$ cat config.mk
export PLATFORM = asap7
export DESIGN_NAME = bkt_lvl_scan_ctrl_flat
export DESIGN_NICKNAME = d
export VERILOG_FILES = /design/src/rtl/bkt_lvl_scan_ctrl_if.sv /design/src/rtl/bkt_lvl_scan_ctrl.sv /design/src/flat_wrapper.sv
export SDC_FILE = /design/constraint.sdc
export NUM_CORES = 1
export LEC_CHECK = 0
export ABC_AREA = 1
export ABC_CLOCK_PERIOD_IN_PS = 240
export BUFFER_PORTS_ARGS = -buffer_cell BUFx4_ASAP7_75t_R
export CORE_UTILIZATION = 40
export CORNER = BC
export DETAILED_ROUTE_END_ITERATION = 8
export PLACE_DENSITY = 0.69
export SETUP_SLACK_MARGIN = 50.0
export SLEW_MARGIN = 20
export SYNTH_ARGS = -nofsm -noshare
export SYNTH_HDL_FRONTEND = slang
export SYNTH_SLANG_ARGS = --single-unit
$ cat constraint.sdc
# times in ps, capacitances in fF
create_clock -name clk -period 240 [get_ports clk]
set_input_delay 24 -clock clk [delete_from_list [all_inputs] [get_ports clk]]
set_output_delay 24 -clock clk [all_outputs]
set_load 2 [all_outputs]
$ cat src/rtl/bkt_lvl_scan_ctrl_if.sv
//------------------------------------------------------------------------------
// Module   : bkt_lvl_scan_ctrl_if
// Purpose  : Bundles the request, level-state and result signals of the
//            backtrack level scan controller.
// Ports    : master - requester side (drives start/abort/level-state inputs,
//                     observes results)
//            slave  - controller side (bkt_lvl_scan_ctrl)
// Signals  : start_i, abort_i, max_lvl_i, cur_bin_num_i, has_bkt_i, dcd_bin_i
//            busy_o, apply_bkt_o, bkt_lvl_o, bkt_bin_o, bkt_local_o, unsat_o,
//            done_o, cycle_cnt_o
// Revision : 1.0 - initial release
//------------------------------------------------------------------------------
`default_nettype none

interface bkt_lvl_scan_ctrl_if #(
  parameter int NUM_LVLS  = 8,
  parameter int WIDTH_LVL = 16,
  parameter int WIDTH_BIN = 10
);
  // Request / level-state side
  logic                          start_i;
  logic                          abort_i;
  logic [WIDTH_LVL-1:0]          max_lvl_i;
  logic [WIDTH_BIN-1:0]          cur_bin_num_i;
  logic [NUM_LVLS-1:0]           has_bkt_i;
  logic [WIDTH_BIN*NUM_LVLS-1:0] dcd_bin_i;

  // Result side
  logic                          busy_o;
  logic                          apply_bkt_o;
  logic [WIDTH_LVL-1:0]          bkt_lvl_o;
  logic [WIDTH_BIN-1:0]          bkt_bin_o;
  logic                          bkt_local_o;
  logic                          unsat_o;
  logic                          done_o;
  logic [15:0]                   cycle_cnt_o;

  modport master (
    output start_i,
    output abort_i,
    output max_lvl_i,
    output cur_bin_num_i,
    output has_bkt_i,
    output dcd_bin_i,
    input  busy_o,
    input  apply_bkt_o,
    input  bkt_lvl_o,
    input  bkt_bin_o,
    input  bkt_local_o,
    input  unsat_o,
    input  done_o,
    input  cycle_cnt_o
  );

  modport slave (
    input  start_i,
    input  abort_i,
    input  max_lvl_i,
    input  cur_bin_num_i,
    input  has_bkt_i,
    input  dcd_bin_i,
    output busy_o,
    output apply_bkt_o,
    output bkt_lvl_o,
    output bkt_bin_o,
    output bkt_local_o,
    output unsat_o,
    output done_o,
    output cycle_cnt_o
  );

endinterface : bkt_lvl_scan_ctrl_if

`default_nettype wire

$ cat src/rtl/bkt_lvl_scan_ctrl.sv
//------------------------------------------------------------------------------
// Module   : bkt_lvl_scan_ctrl
// Purpose  : Conflict-driven backtrack sequencer. Walks the level-state array
//            downward from the requested maximum level, one level per cycle,
//            and reports the highest level whose decision is not yet
//            backtracked together with its deciding bin, followed by a single
//            apply-backtrack strobe. Reports UNSAT if levels max..1 are all
//            already backtracked.
// Ports    : clk  - clock
//            rst  - asynchronous, active-high reset
//            bus  - bkt_lvl_scan_ctrl_if.slave (request inputs, level-state
//                   inputs, registered results and strobes)
// Config   : BKT_SCAN_CNT_EN - when defined, cycle_cnt_o counts SCAN cycles of
//                   the last search (saturating at 16'hFFFF); otherwise it is
//                   tied to zero.
// Revision : 1.0 - initial release
//------------------------------------------------------------------------------
`default_nettype none

module bkt_lvl_scan_ctrl #(
  parameter int NUM_LVLS  = 8,
  parameter int WIDTH_LVL = 16,
  parameter int WIDTH_BIN = 10
) (
  input  wire logic             clk,
  input  wire logic             rst,
  bkt_lvl_scan_ctrl_if.slave    bus
);

  localparam int c_PTR_W = (NUM_LVLS > 1) ? $clog2(NUM_LVLS) : 1;

  typedef enum logic [1:0] {
    ST_IDLE  = 2'd0,
    ST_SCAN  = 2'd1,
    ST_APPLY = 2'd2,
    ST_DONE  = 2'd3
  } state_t;

  state_t                 r_state;
  logic [c_PTR_W-1:0]     r_ptr;
  logic                   r_busy;
  logic                   r_apply;
  logic                   r_done;
  logic                   r_unsat;
  logic                   r_local;
  logic [WIDTH_LVL-1:0]   r_lvl;
  logic [WIDTH_BIN-1:0]   r_bin;

  logic [WIDTH_BIN-1:0]   w_dcd_bin [NUM_LVLS];
  logic [c_PTR_W-1:0]     w_start_ptr;
  logic [WIDTH_BIN-1:0]   w_hit_bin;
  logic                   w_start_ok;

  // Unpack the flat deciding-bin bus into one entry per level slot.
  for (genvar gi = 0; gi < NUM_LVLS; gi++) begin : g_unpack
    assign w_dcd_bin[gi] = bus.dcd_bin_i[gi*WIDTH_BIN +: WIDTH_BIN];
  end

  // Requests beyond the array are clamped to the top slot silently.
  assign w_start_ptr = (bus.max_lvl_i >= WIDTH_LVL'(NUM_LVLS))
                     ? c_PTR_W'(NUM_LVLS - 1)
                     : bus.max_lvl_i[c_PTR_W-1:0];

  assign w_hit_bin  = w_dcd_bin[r_ptr];
  assign w_start_ok = (r_state == ST_IDLE) && bus.start_i;

  //----------------------------------------------------------------------------
  // Sequencer. All outputs are registered here so that no input reaches an
  // output combinationally. apply/done are one-cycle strobes: they default low
  // each cycle and are raised only on the transition into APPLY/DONE.
  //----------------------------------------------------------------------------
  always_ff @(posedge clk or posedge rst) begin
    if (rst) begin
      r_state <= ST_IDLE;
      r_ptr   <= '0;
      r_busy  <= 1'b0;
      r_apply <= 1'b0;
      r_done  <= 1'b0;
      r_unsat <= 1'b0;
      r_local <= 1'b0;
      r_lvl   <= '0;
      r_bin   <= '0;
    end else begin
      r_apply <= 1'b0;
      r_done  <= 1'b0;
      case (r_state)
        ST_IDLE: begin
          if (bus.start_i) begin
            r_ptr   <= w_start_ptr;
            r_unsat <= 1'b0;
            r_local <= 1'b0;
            r_lvl   <= '0;
            r_bin   <= '0;
            r_busy  <= 1'b1;
            r_state <= ST_SCAN;
          end
        end

        ST_SCAN: begin
          if (bus.abort_i) begin
            r_busy  <= 1'b0;
            r_state <= ST_IDLE;
          end else if (r_ptr == '0) begin
            // Root level reached without finding an open decision.
            r_unsat <= 1'b1;
            r_busy  <= 1'b0;
            r_done  <= 1'b1;
            r_state <= ST_DONE;
          end else if (!bus.has_bkt_i[r_ptr]) begin
            r_lvl   <= WIDTH_LVL'(r_ptr);
            r_bin   <= w_hit_bin;
            r_local <= (w_hit_bin == bus.cur_bin_num_i);
            r_apply <= 1'b1;
            r_state <= ST_APPLY;
          end else begin
            r_ptr   <= r_ptr - 1'b1;
          end
        end

        ST_APPLY: begin
          r_busy <= 1'b0;
          if (bus.abort_i) begin
            r_state <= ST_IDLE;
          end else begin
            r_done  <= 1'b1;
            r_state <= ST_DONE;
          end
        end

        ST_DONE: begin
          // A start seen here is dropped, not queued.
          r_state <= ST_IDLE;
        end

        default: begin
          r_busy  <= 1'b0;
          r_state <= ST_IDLE;
        end
      endcase
    end
  end

`ifdef BKT_SCAN_CNT_EN
  //----------------------------------------------------------------------------
  // Scan-cycle counter: cleared by an accepted start, counts every cycle spent
  // in SCAN and saturates instead of wrapping. Holds after the search ends.
  //----------------------------------------------------------------------------
  logic [15:0] r_cnt;

  always_ff @(posedge clk or posedge rst) begin
    if (rst) begin
      r_cnt <= '0;
    end else if (w_start_ok) begin
      r_cnt <= '0;
    end else if ((r_state == ST_SCAN) && (r_cnt != 16'hFFFF)) begin
      r_cnt <= r_cnt + 16'd1;
    end
  end

  assign bus.cycle_cnt_o = r_cnt;
`else
  logic w_unused_start_ok;
  assign w_unused_start_ok = w_start_ok;
  assign bus.cycle_cnt_o   = 16'd0;
`endif

  assign bus.busy_o      = r_busy;
  assign bus.apply_bkt_o = r_apply;
  assign bus.done_o      = r_done;
  assign bus.unsat_o     = r_unsat;
  assign bus.bkt_local_o = r_local;
  assign bus.bkt_lvl_o   = r_lvl;
  assign bus.bkt_bin_o   = r_bin;

endmodule : bkt_lvl_scan_ctrl

`default_nettype wire
$ cat src/flat_wrapper.sv
// flat-port wrapper written by rule: the top's interface ports become plain ports
module bkt_lvl_scan_ctrl_flat 
#(
  parameter int NUM_LVLS  = 8,
  parameter int WIDTH_LVL = 16,
  parameter int WIDTH_BIN = 10
)
  (clk, rst, bus_start_i, bus_abort_i, bus_max_lvl_i, bus_cur_bin_num_i, bus_has_bkt_i, bus_dcd_bin_i, bus_busy_o, bus_apply_bkt_o, bus_bkt_lvl_o, bus_bkt_bin_o, bus_bkt_local_o, bus_unsat_o, bus_done_o, bus_cycle_cnt_o);
  bkt_lvl_scan_ctrl_if #(.NUM_LVLS(NUM_LVLS), .WIDTH_LVL(WIDTH_LVL), .WIDTH_BIN(WIDTH_BIN)) bus_i ();
  input  wire logic clk;
  input  wire logic rst;
  input wire logic [$bits(bus_i.start_i)-1:0] bus_start_i;
  input wire logic [$bits(bus_i.abort_i)-1:0] bus_abort_i;
  input wire logic [$bits(bus_i.max_lvl_i)-1:0] bus_max_lvl_i;
  input wire logic [$bits(bus_i.cur_bin_num_i)-1:0] bus_cur_bin_num_i;
  input wire logic [$bits(bus_i.has_bkt_i)-1:0] bus_has_bkt_i;
  input wire logic [$bits(bus_i.dcd_bin_i)-1:0] bus_dcd_bin_i;
  output wire logic [$bits(bus_i.busy_o)-1:0] bus_busy_o;
  output wire logic [$bits(bus_i.apply_bkt_o)-1:0] bus_apply_bkt_o;
  output wire logic [$bits(bus_i.bkt_lvl_o)-1:0] bus_bkt_lvl_o;
  output wire logic [$bits(bus_i.bkt_bin_o)-1:0] bus_bkt_bin_o;
  output wire logic [$bits(bus_i.bkt_local_o)-1:0] bus_bkt_local_o;
  output wire logic [$bits(bus_i.unsat_o)-1:0] bus_unsat_o;
  output wire logic [$bits(bus_i.done_o)-1:0] bus_done_o;
  output wire logic [$bits(bus_i.cycle_cnt_o)-1:0] bus_cycle_cnt_o;
  assign bus_i.start_i = bus_start_i;
  assign bus_i.abort_i = bus_abort_i;
  assign bus_i.max_lvl_i = bus_max_lvl_i;
  assign bus_i.cur_bin_num_i = bus_cur_bin_num_i;
  assign bus_i.has_bkt_i = bus_has_bkt_i;
  assign bus_i.dcd_bin_i = bus_dcd_bin_i;
  assign bus_busy_o = bus_i.busy_o;
  assign bus_apply_bkt_o = bus_i.apply_bkt_o;
  assign bus_bkt_lvl_o = bus_i.bkt_lvl_o;
  assign bus_bkt_bin_o = bus_i.bkt_bin_o;
  assign bus_bkt_local_o = bus_i.bkt_local_o;
  assign bus_unsat_o = bus_i.unsat_o;
  assign bus_done_o = bus_i.done_o;
  assign bus_cycle_cnt_o = bus_i.cycle_cnt_o;
  bkt_lvl_scan_ctrl #(.NUM_LVLS(NUM_LVLS), .WIDTH_LVL(WIDTH_LVL), .WIDTH_BIN(WIDTH_BIN)) u_core (.clk(clk), .rst(rst), .bus(bus_i));
endmodule
==> results.tsv, run 1 <==
metric	value	unit
max_freq	4.64	GHz
rows	40	
core_area	118	µm²
syn_to_final_growth	37.8	%
critPathCaptureType	flip-flop	
stdcell_area	67.0	µm²
finalWirelength	1250	µm
dieArea	170	µm²
route.m4.wl	137	µm
ir_drop	0.0114	V
path_max_fanout	7	
slew_headroom	54.0	%
routabilityCongestion	0.558	
final.period_utilization	89.8	%
m2_length	443	µm
r2r_setup_slack	25	ps
fp.dieH	13.0	µm
syn_area	48.7	µm²
dr_wl_m3	563	µm
fillers	712	
drt_iter0_drc	54	
synthCells	477	
min_to	u_core.bus.busy_o	
synth_seq_cells	23	
drive_gt1_share	36.9	%
cts_buffers	3	
yosys_warnings	1	
grt_max_degree	37	
track_usage	8.69	%
p_leak	0.0393	µW
hp-class	primary input to flip-flop	
synth_top_area_share	17.9	%
cts.sink_count	23	
p_int	1050	µW
pre_cts_slack	7.54	ps
switching_share	51.9	%
num_antenna_cells	0	
io_pins	165	
nets	755	
tightest_slew	147	ps
power_frac_seq	10.6	%
cp_data_arrival_time	242	ps
startpoint_type	flip-flop	
rsz0062_at_grt	yes	
pwr-share-clk	3.7	%
p_per_area	32500	mW/mm²
cts_hold_buf	0	
r2r_end	u_core.bus.bkt_lvl_o[1]	
hp-start	bus_start_i	
detailed_place.area	64.0	µm²
hold_depth	3	
io_buffers	135	
clockBufferDepth	2	
initial_core_util	41.1	%
fin_tns_setup	0	ps
synth_cell_types	32	
die_x	13.0	µm
period_minus_slack	215	ps
p_switching	1130	µW
grt_pass1_vias	4250	
wire_per_inst	1.75	µm
setup_viol_count_final	0	
p_total	2180	µW
syn_area_per_cell	0.102	µm²
finClkSkew	3.85	ps
clk_latency	41	ps
ys_top_cells_by_area	DFFASRHQNx1 (18%), OAI21x1 (17%), NOR2x1 (13%)	
status	finished, final reports clean	
grt_overflow_total	0	
final.setup.worst_slack	24.6	ps
h-tree-depth	1	
cap_viol_max_count	0	
combPwrFrac	85.7	%
drc	0	
drv_slew	0	
cts_tree	done	
hold_viol	0	
drt_first_pass_iters	4	
vias	4251	
required	266	ps
path_clk_slew	22	ps
r2r-start	u_core.r_ptr[0]	
yosys.area.top_type	DFFASRHQNx1	
grt_pass1_wl	1890	µm
path_class	flip-flop to flip-flop	
ant_nets	0	
cts_root_buf	BUFx4	
hpwl	1010	µm
fin_util	56.6	%
vias_per_cell	5.94	
seq_area_frac_synth	17.9	%
r2r_cells	9	
-- state kept, by name, summed over array words and instances (netlist names) --
signal	cells
u_core.bus.apply_bkt_o	1
u_core.bus.bkt_bin_o	10
u_core.bus.bkt_local_o	1
u_core.bus.bkt_lvl_o	3
u_core.bus.busy_o	1
u_core.bus.done_o	1
u_core.bus.unsat_o	1
u_core.r_ptr	3
u_core.r_state	2
-- synth_stat cells --
| cell type | n |
|---|---|
| INVx1 | 79 |
| NOR2x1 | 74 |
| OAI21x1 | 70 |
| NAND2x1 | 48 |
| BUFx2 | 41 |
| AOI21x1 | 35 |
| DFFASRHQNx1 | 23 |
| AND2x2 | 18 |
| OR2x2 | 18 |
| OA21x2 | 13 |
| BUFx3 | 10 |
| AO21x2 | 9 |
| AO21x1 | 7 |
| OR3x1 | 5 |
| AND3x1 | 4 |
| OR4x1 | 3 |
| BUFx6f | 2 |
| INVx2 | 2 |
| NAND3x1 | 2 |
| XOR2x2 | 2 |
| AND4x1 | 1 |
| AO32x1 | 1 |
| AOI211x1 | 1 |
| AOI22x1 | 1 |
| BUFx12f | 1 |
| BUFx4f | 1 |
| INVx4 | 1 |
| NOR2x2 | 1 |
| NOR3x1 | 1 |
| OAI22x1 | 1 |
| TIEHIx1 | 1 |
| TIELOx1 | 1 |
-- per-stage QoR --
stage / std cells / hold WS (ps)
after detailed placement: 698 / 38.9
after global routing: 716 / 6.06
after floorplan: 527 / 29.8
after global placement: 698 / 38.7
after CTS: 709 / 7.20
final: 716 / 5.39
-- cells in the final DEF (no fill, tap or decap), types with 2 or more instances in the layout --
master	instances
AND2x2	18
AND3x1	4
AO21x1	6
AO21x2	10
AOI21x1	35
BUFx12f	2
BUFx16f	2
BUFx3	12
BUFx4	139
BUFx4f	2
BUFx6f	2
DFFASRHQNx1	23
INVx1	79
NAND2x1	42
NAND2x2	6
NAND3x1	2
NOR2x1	75
OA21x2	13
OAI21x1	70
OR2x2	18
OR3x1	4
OR4x1	3
TIEHIx1	23
TIELOx1	29
XOR2x2	2
-- repair_timing --
item,in CTS,in global routing
pin swaps,8,23
setup buffers,5,3
gates resized for setup,12,8
cloned,2,4
setup endpoints to repair,18,18
-- worst max-delay path, cell delays in order (launching register included) --
cell and delay [ps]:
DFFASRHQNx1 45, BUFx6f 21, BUFx3 18, OAI21x1 10, OA21x2 17, NAND2x1 9
AOI21x1 19, NOR2x1 25, OR3x1 29, OAI21x1 6
-- per-layer routing --
| layer | global-route usage [%] | up-vias | share of wire [%] |
|---|---|---|---|
| M3 | 16.6 | 289 | 45 |
| M1 | - | 1721 | - |
| M4 | 3.45 | 102 | 11 |
| M6 | 0 | 0 | 0 |
| M2 | 18.5 | 2139 | 35 |
| M5 | 4.23 | 0 | 8.7 |
| M7 | 0 | - | 0 |
-- power groups by stage --
stage / combinational [µW] / clock (µW) / sequential [µW]
6_report: 1870 / 80.6 / 231
5_1_grt: 1950 / 84.5 / 234
4_1_cts: 1780 / 81.2 / 231
3_5_place_dp: 1700 / 0 / 235
3_3_place_gp: 1690 / 0 / 235
2_1_floorplan: 1520 / 0 / 225
-- cell families after synthesis --
logic type	after synthesis	share of synthesized area, %
compound gates	138	32.2
xor+xnor	2	0.659
buf+inv	137	16.8
flops	23	17.9
other cells	2	0.180
simple gates	175	32.2
-- layout make-up --
type / count / area, µm² / area share, %
Clock buffer: 4 / 0.379 / 0.565
Multi-Input combinational cell: 316 / 32.1 / 47.9
Inverter: 82 / 3.75 / 5.59
Sequential cell: 23 / 8.72 / 13.0
Timing Repair Buffer: 159 / 17.5 / 26.1
Tie cell: 52 / 2.27 / 3.39
Tap cell: 80 / 2.33 / 3.48
-- how the worst max path moves through the flow --
stage | start | slack, ps | to | cells past startpoint
4_1_cts | u_core.r_ptr[0] | 29 | u_core.bus.bkt_local_o | 12
2_1_floorplan | u_core.r_ptr[0] | 38 | u_core.bus.bkt_bin_o[1] | 11
5_1_grt | u_core.r_ptr[0] | 19 | u_core.bus.bkt_local_o | 12
3_3_place_gp | u_core.r_ptr[0] | 13 | u_core.bus.bkt_bin_o[9] | 8
3_5_place_dp | u_core.r_ptr[0] | 8 | u_core.bus.bkt_bin_o[2] | 8
6_report | u_core.r_ptr[0] | 25 | u_core.bus.bkt_lvl_o[1] | 9
(Power assumes the default switching activity.)
==> run 2, diff against run 1 <==
- ABC_AREA: 1 -> not set
- PLACE_DENSITY: 0.69 -> 0.74
==> results.tsv, run 2 <==
metric	value	unit
status	finished, violations left	
violations	setup timing	
cts_buffers	3	
synth-compound-area-share	27.2	%
required	264	ps
crit_buf_inv	4	
final.period_utilization	100	%
hold_viol	0	
wire_per_inst	1.77	µm
hpwl	834	µm
critPathCaptureType	flip-flop	
mostFrequentLayoutCells	BUFx4 (135), NAND2x1 (61), INVx1 (48)	
core_area	86.3	µm²
detailed_place.area	51.7	µm²
r2r_setup_slack	-0.1	ps
path_clk_slew	28	ps
synthFlopType	DFFASRHQNx1	
critPathMaxStageDelay	52	ps
slew_headroom	54.6	%
vias	3537	
drt_first_pass_iters	2	
final.setup.worst_slack	-0.145	ps
yosysMostFrequentCell	NAND2x1	
initial_core_util	41.4	%
pwr-share-clk	4.6	%
largest_register_ff_count	10	
startpoint_type	flip-flop	
grt_max_degree	44	
rows	34	
num_antenna_cells	0	
cts_tree	done	
cp_top_family	compound AO/OA/AOI/OAI gates	
yosys_warnings	1	
die_x	11.4	µm
synth_seq_cells	23	
grt_pass1_wl	1570	µm
p_leak	0.0339	µW
vias_per_cell	6.18	
final_common_cell	BUFx4	
drt_iter0_drc	86	
synth_top_area_share	24.4	%
async_flop_share	100	%
ys_top_cells_by_area	DFFASRHQNx1 (24%), NAND2x1 (15%), OA211x2 (7.5%)	
p_int	827	µW
combPwrFrac	80.9	%
seq_area_frac_synth	24.4	%
drv_slew	0	
grt_overflow_total	0	
finalWirelength	1010	µm
period_minus_slack	240	ps
synth_comb_area_leader	simple AND/OR/NAND/NOR gates	
grt_pass1_vias	3490	
fin_tns_setup	-0.145	ps
p_per_area	25800	mW/mm²
slowest_stage	DFFASRHQNx1	
power_frac_seq	14.5	%
cp_num_cells	10	
fin_cells	572	
drive_gt1_share	48.6	%
cts.sink_count	23	
r2r-start	u_core.r_ptr[0]	
clk_latency	36	ps
synth_fa_ha_area_share	0	%
fillers	503	
synth_xor_xnor_area_share	3.59	%
drc	0	
crit_path_frequent_cell	BUFx6f	
io_buffers	135	
cp_cell_sequence	BUFx3 > INVx5 > BUFx6f > BUFx6f > OA211x2 > OR3x1 > OA21x2 > XOR2x2 > AND2x2 > AO32x2	
track_usage	9.08	%
finClkSkew	3.08	ps
path_max_fanout	7	
fp.dieH	11.4	µm
ir_drop	0.00685	V
place_inst	543	
crit_path_end	u_core.bus.bkt_local_o	
route.m4.wl	104	µm
setup_viol_count_final	1	
cap_viol_max_count	0	
clockBufferDepth	2	
switching_share	42.0	%
p_switching	600	µW
hp-class	primary input to flip-flop	
io_pins	165	
cp_data_arrival_time	264	ps
rsz0062_at_grt	yes	
max_freq	4.16	GHz
startpoint	u_core.r_ptr[0]	
dieArea	131	µm²
nets	623	
yosys.area.top_type	DFFASRHQNx1	
synthCells	317	
synth_simple_gate_area_share	27.9	%
syn_area	35.7	µm²
cts_root_buf	BUFx2	
syn_area_per_cell	0.113	µm²
path_class	flip-flop to flip-flop	
h-tree-depth	1	
syn_to_final_growth	54.9	%
stdcell_area	55.3	µm²
dr_wl_m3	471	µm
fin_hold_ws	6.18	ps
r2r_end	u_core.bus.bkt_local_o	
tightest_slew	145	ps
m2_length	355	µm
ant_nets	0	
r2r_cells	10	
synth_cell_types	38	
synthTopCellsByCount	NAND2x1 (62), INVx1 (48), BUFx2 (36)	
routabilityCongestion	0.569	
run 2: changes by cell type in the layout (fill, tap and decap cells not counted), moves of 9 or more:
cell | previous run | this run
NAND2x1 | 42 | 61
NOR2x1 | 75 | 4
AOI21x1 | 35 | 7
AO21x2 | 10 | 1
OA211x2 | 0 | 23
OAI21x1 | 70 | 11
AO33x2 | 0 | 9
AND2x2 | 18 | 7
BUFx3 | 12 | 28
INVx1 | 79 | 48
OA21x2 | 13 | 2
OR2x2 | 18 | 3
run 2: tightest hold or removal path: stages:
cell	delay [ps]
BUFx4	16
NAND2x1	9
AOI22x1	8
run 2: logic make-up (layout without fill, tap and decap cells):
| kind of cell | Yosys count | after routing |
|---|---|---|
| AO/OA/AOI/OAI | 80 | 81 |
| XOR/XNOR | 8 | 8 |
| buffers and inverters | 94 | 230 |
| flip-flops | 23 | 23 |
| other | 2 | 52 |
| AND/OR/NAND/NOR | 110 | 110 |
run 2: through the flow:
stage / util [%] / total power (µW) / setup WS (ps)
final: 64.1 / 1430 / -0.145
after CTS: 61.8 / 1300 / 3.95
after global routing: 64.1 / 1480 / -5.02
after detailed placement: 60.0 / 1180 / -7.08
after global placement: 60.0 / 1170 / -1.54
after floorplan: - / 1020 / 14.3
run 2: repair_timing:
| item | in CTS | in global routing |
|---|---|---|
| setup buffers | 10 | 11 |
| gates cloned | 0 | 3 |
| pin swaps | 5 | 20 |
| resized for setup | 10 | 12 |
| hold buffers | 1 | 0 |
| hold endpoints to repair | 1 | 0 |
| setup endpoints to repair | 19 | 19 |
run 2: cell type report:
cell class / instances / area (µm²) / share of cell area [%]
tie: 52 / 2.27 / 4.11
sequential: 23 / 8.72 / 15.8
timing repair buffer: 177 / 18.4 / 33.3
inverter: 49 / 2.20 / 3.98
multi-input combinational: 199 / 21.4 / 38.7
clock buffer: 4 / 0.292 / 0.527
tap: 68 / 1.98 / 3.59
run 2: worst min path at each step:
stage	cells past startpoint	end	slack, ps	start
2_1_floorplan	1	u_core.bus.done_o	18	bus_abort_i
3_3_place_gp	2	u_core.bus.done_o	38	bus_abort_i
3_5_place_dp	2	u_core.bus.done_o	38	bus_abort_i
4_1_cts	3	u_core.bus.busy_o	7	bus_start_i
5_1_grt	3	u_core.bus.busy_o	5	bus_start_i
6_report	3	u_core.bus.busy_o	6	bus_start_i
run 2: metal layers:
layer / GRT usage (%) / vias up / part of all wire [%]
M7: 0 / - / 0
M6: 0 / 0 / 0
M5: 4.07 / 0 / 8.2
M4: 3.82 / 91 / 10
M3: 18.0 / 273 / 46
M2: 18.7 / 1805 / 35
M1: - / 1368 / -
run 2: power groups by stage:
stage | Combinational, µW | Clock [µW] | Sequential [µW]
after floorplan | 804 | 0 | 213
after global placement | 960 | 0 | 212
after detailed placement | 967 | 0 | 213
after CTS | 1030 | 65.8 | 206
after global routing | 1200 | 70.0 | 210
final | 1150 | 65.9 | 207
==> run 3, diff against run 2 <==
- CELL_PAD_IN_SITES_DETAIL_PLACEMENT: not set -> 0
- CELL_PAD_IN_SITES_GLOBAL_PLACEMENT: not set -> 1
- CORE_UTILIZATION: 40 -> 33
- PLACE_DENSITY: 0.74 -> not set
- PLACE_DENSITY_LB_ADDON: not set -> 0.1
- SETUP_SLACK_MARGIN: 50.0 -> not set
==> results.tsv, run 3 (same netlist as run 2, synthesis figures left out) <==
metric	value	unit
wire_per_inst	1.86	µm
cts.sink_count	23	
core_area	106	µm²
rsz0062_at_grt	yes	
m2_length	397	µm
fp.dieH	12.4	µm
drive_gt1_share	48.2	%
path_class	flip-flop to flip-flop	
p_leak	0.0330	µW
status	finished, final reports clean	
setup_viol_count_final	0	
hp-class	primary input to flip-flop	
hold_viol	0	
route.m4.wl	109	µm
final.setup.worst_slack	4.59	ps
critPathCaptureType	flip-flop	
grt_pass1_vias	3366	
drt_iter0_drc	45	
switching_share	43.0	%
mostFrequentLayoutCells	BUFx4 (137), NAND2x1 (61), INVx1 (48)	
num_antenna_cells	0	
grt_pass1_wl	1610	µm
drc	0	
track_usage	8.21	%
p_switching	590	µW
ir_drop	0.00812	V
vias_per_cell	5.99	
pre_cts_slack	-1.78	ps
r2r_cells	9	
cap_viol_max_count	0	
regArea	8.72	µm²
nets	617	
io_pins	165	
final_common_cell	BUFx4	
min_to	u_core.bus.busy_o	
die_x	12.4	µm
routabilityCongestion	0.535	
slowest_stage	DFFASRHQNx1	
grt_overflow_total	0	
finalWirelength	1070	µm
path_max_fanout	7	
required	263	ps
multi_input_comb_area	21.1	µm²
grt_max_degree	43	
cts_root_buf	BUFx2	
power_frac_seq	15.0	%
ant_nets	0	
hp-start	bus_start_i	
critPathMaxStageDelay	49	ps
rows	38	
r2r-start	u_core.r_ptr[0]	
r2r_setup_slack	5	ps
hold_depth	3	
cp_cell_sequence	BUFx3 > INVx5 > BUFx3 > OA211x2 > OAI21x1 > OA211x2 > OA211x2 > AND5x1 > AO32x2	
hpwl	879	µm
fin_util	51.2	%
largest_register_ff_count	10	
tightest_slew	146	ps
drv_slew	0	
io_buffers	135	
combPwrFrac	80.2	%
final.period_utilization	98.1	%
syn_to_final_growth	52.7	%
clockBufferDepth	2	
startpoint	u_core.r_ptr[0]	
initial_core_util	33.6	%
period_minus_slack	235	ps
clk_latency	36	ps
fillers	648	
dieArea	154	µm²
r2r_end	u_core.bus.bkt_local_o	
h-tree-depth	1	
dr_wl_m3	470	µm
cts_tree	done	
vias	3440	
p_per_area	25200	mW/mm²
drt_first_pass_iters	3	
cp_data_arrival_time	259	ps
pwr-share-clk	4.9	%
path_clk_slew	29	ps
crit_path_frequent_cell	OA211x2	
finClkSkew	3.21	ps
fin_hold_ws	5.19	ps
max_freq	4.25	GHz
cts_buffers	3	
slew_headroom	54.4	%
p_int	783	µW
startpoint_type	flip-flop	
## run 3: cell count changes in the layout (fill, tap and decap cells not counted), sizes merged
cell | before | now
AO21 | 14 | 13
INV | 49 | 50
BUF | 181 | 175
## run 3: per-layer routing
| metal | share of wire [%] | global-route usage, % | vias up |
|---|---|---|---|
| M1 | - | - | 1354 |
| M2 | 37 | 18.1 | 1753 |
| M3 | 44 | 15.4 | 245 |
| M4 | 10 | 3.05 | 88 |
| M5 | 8.5 | 3.92 | 0 |
| M6 | 0 | 0 | 0 |
| M7 | 0 | 0 | - |
## run 3: stage by stage
| step | area [µm²] | std cells | total power (µW) | setup TNS, ps |
|---|---|---|---|---|
| 2_1_floorplan | 37.9 | 367 | 984 | 0 |
| 3_3_place_gp | 51.9 | 550 | 1180 | -0.0864 |
| 3_5_place_dp | 51.9 | 550 | 1180 | -1.78 |
| 4_1_cts | 52.6 | 557 | 1270 | 0 |
| 5_1_grt | 54.5 | 574 | 1430 | -1.68 |
| 6_report | 54.5 | 574 | 1370 | 0 |
## run 3: power groups by stage
stage	combinational [µW]	clock [µW]	sequential, µW
3_5_place_dp	971	0	212
6_report	1100	66.7	206
5_1_grt	1150	71.3	208
4_1_cts	995	66.7	206
2_1_floorplan	772	0	213
3_3_place_gp	966	0	212
## run 3: how the worst max path moves through the flow
| stage | endpoint | cells after the start |
|---|---|---|
| 6_report | u_core.bus.bkt_local_o | 9 |
| 5_1_grt | u_core.bus.bkt_local_o | 9 |
| 4_1_cts | u_core.bus.bkt_bin_o[3] | 10 |
| 3_5_place_dp | u_core.bus.bkt_local_o | 7 |
| 3_3_place_gp | u_core.bus.bkt_local_o | 7 |
| 2_1_floorplan | u_core.bus.bkt_local_o | 8 |
## run 3: timing repair
item                       4_1_cts  5_1_grt
setup buffers                    2       14
gates resized for setup          1       10
hold endpoints to repair         1        0
hold buffers                     1        0
setup endpoints to repair        1        8
pin swaps                        1        9
cloned                           0        3
## run 3: final cells by class
class,count,share of cell area [%]
clock buffer,4,0.535
inverter,49,4.04
multi-input combinational,198,38.8
sequential,23,16.0
tap,76,4.07
tie,52,4.17
timing repair buffer,171,32.3
timing repair inverter,1,0.107
## run 3: worst max-delay path: cells and delay by family (launching register included)
| family | cells | cell delay [ps] |
|---|---|---|
| AO/OA/AOI/OAI | 5 | 99 |
| flip-flops | 1 | 49 |
| buffers and inverters | 3 | 43 |
| AND/OR/NAND/NOR | 1 | 29 |
